### src/rtl/decode_issue_queue.sv
// Instruction queue between fetch and decode: issues legal uops, traps on illegal ones.
// Optional zero-latency fetch-to-decode path when empty: define DECODE_ISSUE_BYPASS_EN.
module decode_issue_queue #(
    parameter int unsigned DEPTH = 4,
    parameter int unsigned XLEN  = 32
) (
    input  logic                       clk,
    input  logic                       rst_n,
    input  logic                       flush_i,
    input  logic                       fetch_valid_i,
    output logic                       fetch_ready_o,
    input  logic [XLEN-1:0]            fetch_instr_i,
    input  logic [XLEN-1:0]            fetch_pc_i,
    output logic [XLEN-1:0]            dec_instr_o,
    output logic [XLEN-1:0]            dec_pc_o,
    input  logic                       dec_legal_i,
    output logic                       issue_valid_o,
    input  logic                       issue_ready_i,
    output logic                       trap_valid_o,
    output logic [XLEN-1:0]            trap_pc_o,
    output logic [XLEN-1:0]            trap_instr_o,
    input  logic                       trap_ack_i,
    output logic [$clog2(DEPTH+1)-1:0] count_o
);

    localparam int unsigned PTR_W = (DEPTH > 1) ? $clog2(DEPTH) : 1;
    localparam int unsigned CNT_W = $clog2(DEPTH + 1);

    typedef enum logic {
        S_RUN  = 1'b0,
        S_TRAP = 1'b1
    } state_e;

    state_e            state_q, state_d;
    logic [PTR_W-1:0]  rd_ptr_q, rd_ptr_d;
    logic [PTR_W-1:0]  wr_ptr_q, wr_ptr_d;
    logic [CNT_W-1:0]  count_q, count_d;
    logic              trap_valid_q, trap_valid_d;
    logic [XLEN-1:0]   trap_pc_q, trap_pc_d;
    logic [XLEN-1:0]   trap_instr_q, trap_instr_d;

    logic [XLEN-1:0]   pc_mem_q    [DEPTH];
    logic [XLEN-1:0]   instr_mem_q [DEPTH];

    logic empty_c, full_c, bypass_c, head_valid_c;
    logic push_c, pop_c, wr_en_c, rd_en_c, clear_c;

    assign empty_c = (count_q == '0);
    assign full_c  = (count_q == CNT_W'(DEPTH));

`ifdef DECODE_ISSUE_BYPASS_EN
    assign bypass_c = empty_c && (state_q == S_RUN) && !flush_i && fetch_valid_i;
`else
    assign bypass_c = 1'b0;
`endif

    assign head_valid_c = !empty_c || bypass_c;
    assign dec_instr_o  = bypass_c ? fetch_instr_i : instr_mem_q[rd_ptr_q];
    assign dec_pc_o     = bypass_c ? fetch_pc_i    : pc_mem_q[rd_ptr_q];

    // Next-state, handshake and pointer logic; flush overrides everything.
    always_comb begin
        state_d       = state_q;
        rd_ptr_d      = rd_ptr_q;
        wr_ptr_d      = wr_ptr_q;
        count_d       = count_q;
        trap_valid_d  = trap_valid_q;
        trap_pc_d     = trap_pc_q;
        trap_instr_d  = trap_instr_q;
        fetch_ready_o = 1'b0;
        issue_valid_o = 1'b0;
        clear_c       = 1'b0;

        case (state_q)
            S_RUN: begin
                fetch_ready_o = !full_c && !flush_i;
                issue_valid_o = head_valid_c && dec_legal_i && !flush_i;
                if (!flush_i && head_valid_c && !dec_legal_i) begin
                    state_d      = S_TRAP;
                    trap_valid_d = 1'b1;
                    trap_pc_d    = dec_pc_o;
                    trap_instr_d = dec_instr_o;
                end
            end
            S_TRAP: begin
                if (trap_ack_i) begin
                    state_d = S_RUN;
                    clear_c = 1'b1;
                end
            end
            default: state_d = S_RUN;
        endcase

        push_c = fetch_valid_i && fetch_ready_o;
        pop_c  = issue_valid_o && issue_ready_i;
        // A bypassed instruction that issues immediately never touches storage.
        wr_en_c = push_c && !(bypass_c && pop_c);
        rd_en_c = pop_c && !bypass_c;

        if (wr_en_c) wr_ptr_d = wr_ptr_q + PTR_W'(1);
        if (rd_en_c) rd_ptr_d = rd_ptr_q + PTR_W'(1);
        count_d = count_q + CNT_W'(wr_en_c) - CNT_W'(rd_en_c);

        if (clear_c || flush_i) begin
            state_d      = S_RUN;
            rd_ptr_d     = '0;
            wr_ptr_d     = '0;
            count_d      = '0;
            trap_valid_d = 1'b0;
        end
    end

    always_ff @(posedge clk or negedge rst_n) begin
        if (!rst_n) begin
            state_q      <= S_RUN;
            rd_ptr_q     <= '0;
            wr_ptr_q     <= '0;
            count_q      <= '0;
            trap_valid_q <= 1'b0;
            trap_pc_q    <= '0;
            trap_instr_q <= '0;
        end else begin
            state_q      <= state_d;
            rd_ptr_q     <= rd_ptr_d;
            wr_ptr_q     <= wr_ptr_d;
            count_q      <= count_d;
            trap_valid_q <= trap_valid_d;
            trap_pc_q    <= trap_pc_d;
            trap_instr_q <= trap_instr_d;
        end
    end

    // Storage is intentionally not reset.
    always_ff @(posedge clk) begin
        if (wr_en_c) begin
            pc_mem_q[wr_ptr_q]    <= fetch_pc_i;
            instr_mem_q[wr_ptr_q] <= fetch_instr_i;
        end
    end

    assign trap_valid_o = trap_valid_q;
    assign trap_pc_o    = trap_pc_q;
    assign trap_instr_o = trap_instr_q;
    assign count_o      = count_q;

endmodule

### config.mk
export PLATFORM = asap7
export DESIGN_NAME = decode_issue_queue
export DESIGN_NICKNAME = d
export VERILOG_FILES = /design/src/rtl/decode_issue_queue.sv
export SDC_FILE = /design/constraint.sdc
export NUM_CORES = 1
export LEC_CHECK = 0
export BUFFER_PORTS_ARGS = -buffer_cell BUFx2_ASAP7_75t_R
export CORE_ASPECT_RATIO = 1.5
export CORE_MARGIN = 1
export CORE_UTILIZATION = 47
export CORNER = TC
export CTS_CLUSTER_DIAMETER = 40
export DETAILED_ROUTE_END_ITERATION = 16
export GPL_TIMING_DRIVEN = 1
export PLACE_DENSITY = 0.68
export RECOVER_POWER = 25
export SYNTH_ARGS = -nofsm -noshare
export SYNTH_HDL_FRONTEND = slang
export SYNTH_SLANG_ARGS = --single-unit
export TNS_END_PERCENT = 30
### constraint.sdc
# times in ps, capacitances in fF
create_clock -name clk -period 385 [get_ports clk]
set_clock_uncertainty 15 [all_clocks]
set_input_delay 38.5 -clock clk [delete_from_list [all_inputs] [get_ports clk]]
set_output_delay 38.5 -clock clk [all_outputs]
set_load 2 [all_outputs]
# [Word level (Yosys, flattened, before mapping)]
# Memory sizes are Yosys's and may differ from the RTL's.
# Index checks and enable logic that the tools add are counted.
[op_classes] add_sub_neg=4 multipliers=0 div_mod_pow=0 magnitude_cmp=0 n_eq_ne=2 n_shift=0 muxes=18 bitwise_logic=1 n_reduce_logical=18
[op_table] cell="2-to-1 mux 1 bit" count=12
[op_table] cell="2-to-1 mux 2 bit" count=4
[op_table] cell="logical AND 1 bit" count=7
[op_table] cell="nonzero test 2 bit" count=3
[op_table] cell="adder 2 x 1 -> 2 bit (second input constant)" count=2
[op_table] cell="logical NOT 1 bit" count=4
[op_table] cell="AND reduction 2 bit" count=2
[op_table] cell="adder 3 x 1 -> 3 bit" count=1
[op_table] cell="== test 3 bit (second input constant)" count=1
[op_table] cell="logical NOT 3 bit" count=1
[op_table] cell="2-to-1 mux 3 bit" count=1
[op_table] cell="subtractor 3 x 1 -> 3 bit" count=1
[op_table] cell="!= test 2 x 1 -> 1 bit (second input constant)" count=1
[op_table] cell="case mux 1 bit (2 select lines)" count=1
[op_table] cell="logical OR 1 bit" count=1
[op_table] cell="NOT 1 bit" count=1
[word_totals] reg_bits=73 latch_bits=0 ram_bits=256 romBits=0 in_bits=71 out_inout_bits=134 wordCells=52 mem_count=2
[memory_table] memory="instr_mem_q" words=4 word_bits=32 rd=1 rd_ports_with_merged_regs=0 wr=1 line="43" source="logic [XLEN-1:0] instr_mem_q [DEPTH];"
[memory_table] memory="pc_mem_q" words=4 word_bits=32 rd=1 rd_ports_with_merged_regs=0 wr=1 line="42" source="logic [XLEN-1:0] pc_mem_q [DEPTH];"

# [Longest topological paths before layout]
# Gate-level depths: netlist (run 1).
[logic_depth] depth_word=8 depth_mapped=10 ltp_nobuf=9

# [Worst setup path before layout (run 1)]
# Ideal clock, no wire load.
[synth_timing] path_kind="reg-to-reg" from="register count_q[1], in the netlist count_o[1]" to="register count_q[2], in the netlist count_o[2]" setup_time_ps=22.2 arrival_time_ps=311.0 required_time_ps=347.8 path_slack_ps=36.8 stages_incl_launch_ff=10 n_path_buf=0 period_less_slack_ps=348.2 cell_sequence="DFFASRHQNx1 > AND3x1 > OR4x1 > AND3x1 > NOR2x1 > NOR2x1 > FAx1 > XNOR2x2 > XNOR2x2 > NOR2x1"
[synth_between] elab_chain_len=8 elab_cells_between_ends=14 classes_between="2 x add/sub; 1 x eq/ne; 3 x mux; 8 x reduce/logical"
[synth_rtl] element="start, declared" line="37" source="logic [CNT_W-1:0] count_q, count_d;"
[synth_rtl] element="start signal, assigned" line="126" source="count_q <= count_d;"
[synth_rtl] element="== test 3 bit / logical NOT 3 bit (equally long branches)" line="49, 48"
[synth_rtl] element="logical NOT 1 bit (on tied branches)" line="76, 57"
[synth_rtl] element="logical AND 1 bit (on tied branches)" line="76, 77"
[synth_rtl] element="2-to-1 mux 1 bit / logical AND 1 bit (equally long branches)" line="74, 77"
[synth_rtl] element="logical AND 1 bit / 2-to-1 mux 1 bit (equally long branches)" line="94, 74"
[synth_rtl] element="adder 3 x 1 -> 3 bit / logical AND 1 bit (equally long branches)" line="102, 95"
[synth_rtl] element="subtractor 3 x 1 -> 3 bit *" line="102" source="count_d = count_q + CNT_W'(wr_en_c) - CNT_W'(rd_en_c);"
[synth_rtl] element="2-to-1 mux 3 bit *" line="104" source="if (clear_c || flush_i) begin"
[synth_rtl] element="net count_d[2]" line="37"
# The timed path passes the listed nets; every way through them passes the cells marked *.
# A chain may end at the register's enable or synchronous reset.

# [Worst setup path after layout (run 1)]
[layout_timing] from="register rd_ptr_q[0]" to="output dec_instr_o[23]"
[layout_between] elab_chain_len=1
[layout_rtl] element="start, declared" line="35" source="logic [PTR_W-1:0] rd_ptr_q, rd_ptr_d;"
[layout_rtl] element="start signal, assigned" line="124" source="rd_ptr_q <= rd_ptr_d;"
[layout_rtl] element="memory (4 x 32 bit)"
[layout_rtl] element="end, declared" line="14" source="output logic [XLEN-1:0] dec_instr_o,"
# Every way passes these cells.

==> run metrics, run 1 <==
Setup crit start kind=flip-flop; Slowest-stage cell, CP=DFFASRHQNx1; Synth area leader=DFFHQNx1; global route overflow=0; worst-skew pair later-pin latency=86 ps; Power Density=17,820 mW/mm^2; Least-Margin Pin Slew=172.5 ps; kind of end point of the critical path=output pin; Detailed Routing Iterations Pass 1=4; M4 Wirelength=329 um; main combinational cell family by area after synthesis=compound AO/OA/AOI/OAI gates; number of vias per cell=6.409; Clock transition at path regs=19 ps; Setup TNS=0 ps; Compound-Gate Fraction of Synth Area=23.20%; Synth Instances=1,647; drt wl/cell=1.828 um; max cap viols=0; Rel. slew slack=46.09%; fraction of the mapped netlist area in simple logic gates=19.15%; Port Buf Inserts=204; M3 wire length=2099 um; drt drc=0; chip width=19.55 um; Netlist Area Pre-Place=217.1 sq um; DIE HEIGHT=28.32 um; Peak VDD IR=0.004427 V; Detail Route Antenna Nets=0; boundary pin count=205; vias in the first global route=14.42k; Worst Path Arrival=324 ps; ratio of cells with drive above 1 in the final layout=38.29%; crit path max fanout=22; Hold Path Depth=5; non-filler instance count after layout=2,346; pin count of the biggest net entering global routing=77; Yosys reg bits=329; routed via count=15.04k; DRT M2 WL=1750 um; Tcrit/Tclk final=98.10%; final instance area=262.0 sq um; largest cells by area after synthesis=DFFHQNx1, DFFASRHQNx1, AO21x1, NOR2x1, NAND2x1; Max Freq=2.648 GHz; Core ar.=458.2 sq um; final hold violations=0; drt total wl=4289 um; hold endpoint=rd_ptr_q[0]$_DFFE_PN0P_; # clock sinks=329; CTS tree=done; worst r2r src=count_o[0]$_DFF_PN0_; DRT iter0 DRCs=330; worst reg2reg setup slack=18 ps; Buf/Inv on CP=4; status=complete, no violations; min-delay worst type=input port to flip-flop; xor and xnor area share after synthesis=0.2955%; hold slack=6.752 ps; placed instance area=232.7 sq um; post-route minimum period=377.7 ps; Num CTS Buffers=17; top cell type's share of synthesized area=34.39%; syn avg cell area=0.1318 sq um; cell family with most CP delay=buffers and inverters; worst path cell trace=BUFx10 -> BUFx4f -> BUFx12f -> NAND2x1 -> OA211x2 -> AO21x1 -> BUFx3; Final Core Density=57.18%; post-DP HPWL=2552 um; post-synthesis adder-cell area fraction=0.09402%; R2R Path End=instr_mem_q[2][24]$_DFFE_PP_; post-synth cell types=26; CTS max path bufs=3; Ys Warns=1; WS Path Type=flip-flop to output pin; # nets final=2,214; H-tree depth=1; depth of the worst register-to-register path=7; first-pass GRT wire length=6882 um; Rows=97; number of inserted diodes=0; Slew Limit Fails=0; Worst EP required=332 ps; worst hold start=flush_i; Worst path max stage delay=64 ps; leakage power=229.9 nW; Final Setup Violations=0; Area Overhead vs Synth=20.70%; initial core utilization=47.38%; sequential area share after synthesis=47.13%; Root Driver=BUFx8; Placed Cells=2,033; Die ar.=553.6 sq um; RSZ-0062 raised after global routing=true; routability cong.=0.5481; GRT Util Overall=9.221%
[Yosys cell counts, drive strengths merged]
cell type,number
NAND3,1
FA,1
AOI21,2
NAND2,196
NOR2,261
AND3,3
DFFHQN,256
BUF,115
XNOR2,4
TIEHI,1
OA211,66
DFFASRHQN,73
OA21,131
OAI21,1
INV,203
AND2,4
OR3,1
AO21,321
OR2,1
AND4,3
OR4,3
[per-stage QoR]
step / power, mW / worst slack (ps)
3_3_place_gp: 3.854 / 25.54
2_1_floorplan: 3.490 / 36.80
3_5_place_dp: 3.873 / 21.12
6_report: 4.668 / 7.298
4_1_cts: 4.669 / 0.7011
5_1_grt: 4.830 / -3.653
[cell families (layout without fill, tap and decap cells)]
group / Yosys count / in the layout
compound gates: 521 / 521
simple gates: 473 / 473
flops: 329 / 329
buf+inv: 318 / 751
xor+xnor: 4 / 4
fa+ha+maj: 1 / 1
other cells: 1 / 73
[metal layers]
layer	up-vias	global-route usage, %
M7	-	0
M6	0	0
M5	2	1.750
M4	112	1.861
M3	621	19.53
M2	8152	21.65
M1	6149	-
[flip-flops by register name, summed over array words and instances (netlist names)]
| name | flops |
|---|---|
| trap_pc_o | 32 |
| count_o | 3 |
| wr_ptr_q | 2 |
| pc_mem_q | 128 |
| trap_instr_o | 32 |
| rd_ptr_q | 2 |
| trap_valid_o | 1 |
| state_q | 1 |
| instr_mem_q | 128 |
[worst reg2reg max path, delay by kind of cell, from the launching register on]
kind                   cells  stage delay [ps]
AND/OR/NAND/NOR            3              137
flip-flops                 1               77
AO/OA/AOI/OAI              2               71
buffers and inverters      2               59
[how the worst max path moves through the flow]
stage	from	end	slack (ps)	cells after the start
floorplan	count_o[1]$_DFF_PN0_	count_o[2]$_DFF_PN0_	37	9
global placement	count_o[1]$_DFF_PN0_	count_o[2]$_DFF_PN0_	26	9
detailed placement	count_o[1]$_DFF_PN0_	count_o[2]$_DFF_PN0_	21	9
CTS	rd_ptr_q[1]$_DFFE_PN0P_	dec_pc_o[11]	0.7	5
global route	rd_ptr_q[0]$_DFFE_PN0P_	dec_instr_o[1]	-4	7
finish	rd_ptr_q[0]$_DFFE_PN0P_	dec_instr_o[23]	7	7
[cell type report]
class / count / area (sq um)
fill: 2361 / 196.2
sequential: 329 / 102.3
multi-input combinational: 999 / 93.02
timing repair buffer: 518 / 42.11
inverter: 203 / 8.923
clock buffer: 28 / 6.663
tap: 194 / 5.657
tie: 73 / 3.193
clock inverter: 1 / 0.08748
timing repair inverter: 1 / 0.05832
[power by group]
group	leakage (nW)	switching (mW)	internal [mW]
Sequential	70.8	0.324	1.76
Clock	10.2	0.334	0.357
Combinational	149	0.805	1.09
Total	230	1.46	3.21
[cells in the final DEF, fill, tap and decap left out, drive strengths merged, types with 2 or more instances in the layout]
cell,instances
BUF,546
AO21,321
NOR2,261
DFFHQN,256
INV,205
NAND2,196
OA21,131
DFFASRHQN,73
TIEHI,73
OA211,66
AND2,4
XNOR2,4
AND3,3
OR4,3
AND4,3
AOI21,2
[timing repair]
action / in CTS / in global routing
endpoints found under the hold margin: 284 / 0
setup endpoints to repair: 63 / 57
resized for setup: 19 / 30
gates cloned: 4 / 3
pin swaps: 0 / 4
hold buffers: 269 / 0
setup buffers: 7 / 2
Note: power is estimated with default switching activity, not from simulation.
==> run 2: changes to the inputs <==
CORE_UTILIZATION = 40   (was 47)
PLACE_DENSITY = unset   (was 0.68)
==> run metrics, run 2 (same netlist as run 1, synthesis figures left out) <==
status=complete, no violations; post-DP HPWL=2713 um (+6.3%); pin count of the biggest net entering global routing=71 (-7.8%); number of vias per cell=6.342 (-1.1%); GRT Util Overall=8.329% (-0.89 points); drt wl/cell=1.929 um (+5.5%); Setup TNS=0 ps (unchanged); first-pass GRT wire length=7030 um (+2.2%); boundary pin count=205 (unchanged); RSZ-0062 raised after global routing=true; top flop regs=instr_mem_q x128, pc_mem_q x128; Detail Route Antenna Nets=0 (unchanged); routed via count=15.02k (-0.13%); crit path max fanout=12 (-45%); Num CTS Buffers=18 (+1); min-delay worst type=input port to flip-flop; most frequent cells in the layout=BUFx2, NOR2x1, AO21x1; Least-Margin Pin Slew=196.0 ps (+23.52 ps); post-route minimum period=384.3 ps (+6.605 ps); Rel. slew slack=38.74% (-7.4 points); Buf/Inv on CP=4 (unchanged); CTS max path bufs=3 (unchanged); DIE HEIGHT=30.53 um (+7.8%); Max Freq=2.602 GHz (-1.7%); vias in the first global route=14.37k (-0.32%); Tcrit/Tclk final=99.82% (+1.7 points); WS Path Type=flip-flop to output pin; Final Core Density=49.54% (-7.6 points); commonest non-fill, non-tap cell in the layout=BUFx2; drt drc=0 (unchanged); cell family with most CP delay=buffers and inverters; # nets final=2,218 (+0.18%); H-tree depth=1 (unchanged); number of inserted diodes=0 (unchanged); Final Setup Violations=0 (unchanged); Peak VDD IR=0.005103 V (+15%); global route overflow=0 (unchanged); initial core utilization=40.40% (-7.0 points); Area Overhead vs Synth=22.61%; max cap viols=0 (unchanged); Die ar.=641.8 sq um (+16%); kind of end point of the critical path=output pin; Worst path max stage delay=63 ps (about the same); worst-skew pair later-pin latency=89 ps (+3 ps); Worst Path Arrival=331 ps (+7 ps); Detailed Routing Iterations Pass 1=5 (+1); Slew Limit Fails=0 (unchanged); Port Buf Inserts=204 (unchanged); Root Driver=BUFx8; leakage power=239.7 nW (+4.3%); # clock sinks=329 (unchanged); chip width=21.02 um (+7.5%); Rows=105 (+8.2%); final hold violations=0 (unchanged); DRT iter0 DRCs=265 (-20%); Setup crit start kind=flip-flop; Core ar.=537.3 sq um (+17%); ratio of cells with drive above 1 in the final layout=38.28% (about the same); Slowest-stage cell, CP=DFFASRHQNx1; hold slack=8.522 ps (+1.769 ps); Clock transition at path regs=18 ps (about the same); most frequent cell on the critical path=BUFx12f; Power Density=17,810 mW/mm^2 (about the same); CTS tree=done; total power=4.740 mW (+1.5%); drt total wl=4567 um (+6.5%); Worst EP required=332 ps (about the same); worst path cell trace=BUFx10 -> BUFx12f -> BUFx12f -> NAND2x1 -> OA211x2 -> AO21x1 -> BUFx3; routability cong.=0.5249 (-4.2%)
run 2: worst reg2reg max path, delay by kind of cell (launching register included):
| kind | cells | stage delay (ps) |
|---|---|---|
| AOI/OAI and AO/OA | 2 | 71 |
| and+or+nand+nor | 3 | 139 |
| DFF | 1 | 78 |
| buffers and inverters | 2 | 55 |
run 2: timing repair:
| item | in CTS | in global routing |
|---|---|---|
| pin swaps | 0 | 8 |
| gates resized for setup | 56 | 46 |
| endpoints found under the setup margin | 64 | 64 |
| hold buffers | 271 | 0 |
| setup buffers | 6 | 0 |
| gates cloned | 8 | 5 |
| endpoints found under the hold margin | 285 | 0 |
run 2: where the power goes:
group | leakage, nW | switching (mW) | internal, mW
Clock | 11.0 | 0.359 | 0.369
Combinational | 158 | 0.810 | 1.12
Sequential | 70.8 | 0.324 | 1.76
run 2: worst paths after layout:
| kind | startpoint | endpoint | slack, ps | cells past startpoint |
|---|---|---|---|---|
| worst max-delay path | rd_ptr_q[0]$_DFFE_PN0P_ | dec_instr_o[0] | 0.7 | 7 |
| worst min-delay path | fetch_valid_i | count_o[0]$_DFF_PN0_ | 9 | 5 |
| worst max register to register | count_o[0]$_DFF_PN0_ | instr_mem_q[1][27]$_DFFE_PP_ | 21 | 7 |
| worst min register to register | trap_valid_o$_DFFE_PN0P_ | trap_valid_o$_DFFE_PN0P_ | 43 | 1 |
| max in group asynchronous | rst_n | trap_pc_o[30]$_DFFE_PN0P_ | 261 | 5 |
| min in group asynchronous | rst_n | trap_instr_o[18]$_DFFE_PN0P_ | 14 | 5 |
run 2: per-layer routing:
layer | global-route usage [%] | wire, um
M2 | 18.48 | 1808
M3 | 18.20 | 2315
M7 | 0 | 0
M6 | 0 | 0
M5 | 1.601 | 108
M4 | 1.983 | 334
run 2: per-stage QoR:
step / instance area [sq um] / cells / setup slack (ps)
after floorplan: 220.2 / 1719 / 36.80
after global placement: 233.6 / 2046 / 25.86
after detailed placement: 233.6 / 2046 / 20.46
after CTS: 264.5 / 2363 / -2.353
after global routing: 266.2 / 2368 / -10.78
final: 266.2 / 2368 / 0.6934
run 2: area by class of cell:
cell class              count  area [sq um]
flip-flops and latches    329         102.3
multi-input cells         999         92.87
repair buffers            522         45.27
fillers                  2842         271.2
inverters                 203         8.894
well taps                 210         6.124
clock inverters             6        0.8748
clock buffers              26         6.634
tie cells                  73         3.193
==> run 3: changes to the inputs <==
ABC_AREA = 1   (was unset)
==> run metrics, run 3 <==
DRT iter0 DRCs=261 (-1.5%); Final Setup Violations=0 (unchanged); number of vias per cell=6.493 (+2.4%); global route overflow=0 (unchanged); worst reg2reg setup slack=21 ps (about the same); final hold violations=0 (unchanged); Num CTS Buffers=18 (unchanged); Worst path max stage delay=59 ps (-4 ps); GRT Util Overall=8.263% (-0.066 points); Least-Margin Pin Slew=136.8 ps (-59.23 ps); largest cells by area after synthesis=DFFHQNx1, OAI21x1, NAND2x1, DFFASRHQNx1, AO21x1; total power=3.979 mW (-16%); number of inserted diodes=0 (unchanged); leakage power=236.2 nW (-1.5%); Port Buf Inserts=204 (unchanged); DP Worst Slack=38.89 ps (+18.43 ps); R2R Path End=pc_mem_q[0][10]$_DFFE_PP_; Synth Instances=1,524 (-7.5%); Die ar.=642.9 sq um (+0.16%); chip width=21.04 um (about the same); syn avg cell area=0.1427 sq um (+8.3%); Detailed Routing Iterations Pass 1=3 (-2); DIE HEIGHT=30.56 um (about the same); depth of the worst register-to-register path=8 (+1); initial core utilization=40.36% (-0.042 points); post-DP HPWL=2926 um (+7.8%); CTS tree=done; Yosys reg bits=329 (unchanged); worst-skew pair later-pin latency=90 ps (about the same); Fill cells=2,850 (+0.28%); Core ar.=538.9 sq um (+0.28%); H-tree depth=1 (unchanged); routed via count=14.74k (-1.9%); first-pass GRT wire length=6968 um (-0.88%); Peak VDD IR=0.004073 V (-20%); crit path max fanout=31 (+19); Netlist Area Pre-Place=217.5 sq um (+0.18%); Slew Limit Fails=0 (unchanged); Detail Route Antenna Nets=0 (unchanged); post-synth cell types=25 (-3.8%); Rel. slew slack=57.25% (+19 points); Rows=105 (unchanged); most frequent cell on the critical path=AO21x1; WS Path Type=flip-flop to output pin; sequential area share after synthesis=47.05% (-0.085 points); drt wl/cell=1.965 um (+1.9%); hold slack=2.759 ps (-5.762 ps); drt drc=0 (unchanged); M4 usage=1.654% (-0.33 points); post-route minimum period=382.2 ps (-2.119 ps); most frequent cells in the layout=BUFx2, NAND2x1, OAI21x1; Worst Path Arrival=329 ps (-2 ps); pin count of the biggest net entering global routing=66 (-7.0%); fraction of registers with async set/reset=22.19% (unchanged); worst r2r src=count_o[0]$_DFF_PN0_; Setup TNS=0 ps (unchanged); commonest non-fill, non-tap cell in the layout=BUFx2; routability cong.=0.5555 (+5.8%); RSZ-0062 raised after global routing=true; Area Overhead vs Synth=21.93%; # nets final=2,120 (-4.4%); Worst EP required=332 ps (about the same); post-route worst setup slack=2.813 ps (+2.119 ps); top cell type's share of synthesized area=34.32% (-0.062 points); GR Layer Usage M3=18.71% (+0.51 points); Clock transition at path regs=19 ps (about the same); Synth Flop Type=DFFHQNx1; Max Freq=2.617 GHz (+0.55%); drt total wl=4461 um (-2.3%); Slowest-stage cell, CP=DFFASRHQNx1; ratio of cells with drive above 1 in the final layout=28.59% (-9.7 points); Ys Warns=1 (unchanged); GRT busiest layer=M3; worst path cell trace=BUFx6f -> INVx4 -> BUFx12f -> AO21x1 -> AO21x1 -> NAND2x1 -> BUFx2; Power Density=15,010 mW/mm^2 (-16%); CTS max path bufs=3 (unchanged); max cap viols=0 (unchanged); min-delay worst type=input port to async pin; Setup crit start kind=flip-flop; boundary pin count=205 (unchanged); vias in the first global route=14.26k (-0.78%); status=complete, no violations; count leader, synth=NAND2x1; Root Driver=BUFx8; top flop regs=instr_mem_q x128, pc_mem_q x128; kind of end point of the critical path=output pin; M2 GRT Util=17.66% (-0.82 points); most frequent cells after synthesis=NAND2x1, OAI21x1, AO21x1; # clock sinks=329 (unchanged); Synth area leader=DFFHQNx1; Tcrit/Tclk final=99.27% (-0.55 points)
-- run 3: cell types whose count changed in the layout (fill, tap and decap cells not counted), sizes merged, moves of 3 or more --
cell   before  now
OA211      66    0
NAND2     196  393
OR4         3    0
OAI21       1  323
OA21      131    3
AND4        3    0
BUF       548  573
NOR2      261   10
AND2        4    0
XNOR2       4    0
AO21      321  257
NAND3       1    5
INV       208   81
-- run 3: how the worst max path moves through the flow --
stage / slack [ps] / startpoint / end / cells after the start
after global routing: -11 / rd_ptr_q[1]$_DFFE_PN0P_ / dec_pc_o[4] / 6
after global placement: 42 / count_o[0]$_DFF_PN0_ / count_o[2]$_DFF_PN0_ / 9
after floorplan: 35 / count_o[1]$_DFF_PN0_ / count_o[2]$_DFF_PN0_ / 10
final: 3 / rd_ptr_q[0]$_DFFE_PN0P_ / dec_pc_o[23] / 7
after detailed placement: 39 / count_o[0]$_DFF_PN0_ / count_o[2]$_DFF_PN0_ / 9
after CTS: -2 / rd_ptr_q[0]$_DFFE_PN0P_ / dec_pc_o[4] / 7
-- run 3: cell type report --
type | instances | area, sq um | share of cell area, %
well taps | 210 | 6.124 | 2.309
flip-flops and latches | 329 | 102.3 | 38.59
tie cells | 73 | 3.193 | 1.204
clock inverters | 3 | 0.2770 | 0.1045
repair buffers | 544 | 44.67 | 16.85
clock buffers | 29 | 6.736 | 2.540
inverters | 78 | 3.528 | 1.331
multi-input cells | 1004 | 98.33 | 37.08
-- run 3: routing by layer --
metal / wire length, um / part of all wire [%]
M3: 2394 / 54
M4: 287 / 6.4
M5: 121 / 2.7
M6: 0 / 0
M2: 1659 / 37
M7: 0 / 0
-- run 3: power by group --
| group | switching, mW | internal, mW |
|---|---|---|
| clock | 0.349 | 0.362 |
| sequential | 0.309 | 1.73 |
| combinational | 0.610 | 0.618 |
| total | 1.27 | 2.71 |
-- run 3: logic make-up (layout without fill, tap and decap cells) --
family	Yosys count	in the layout	share of synthesized area (%)
AOI/OAI and AO/OA	587	587	28.02
and+or+nand+nor	415	415	17.03
DFF	329	329	47.05
buffers and inverters	190	654	7.723
adders and majority gates	1	1	0.09385
other	1	73	0.02011
xor gates and xnor gates	1	1	0.07374
-- run 3: worst max-delay path, delay by kind of cell (launching register included) --
| kind | cells | cell delay [ps] |
|---|---|---|
| DFF | 1 | 59 |
| AOI/OAI and AO/OA | 2 | 55 |
| buffers and inverters | 4 | 92 |
| and+or+nand+nor | 1 | 17 |
-- run 3: through the flow --
step,std cells,utilization [%],area (sq um)
2_1_floorplan,1596,-,220.6
6_report,2270,49.21,265.2
5_1_grt,2270,49.21,265.2
4_1_cts,2253,48.74,262.7
3_5_place_dp,1948,43.62,235.1
3_3_place_gp,1948,43.62,235.1
-- run 3: what timing repair did --
action / CTS / global route
hold endpoints to repair: 283 / 0
hold buffers: 271 / 0
cloned: 0 / 3
setup endpoints to repair: 60 / 50
setup buffers: 2 / 14
gates resized for setup: 22 / 39
pin swaps: 2 / 25
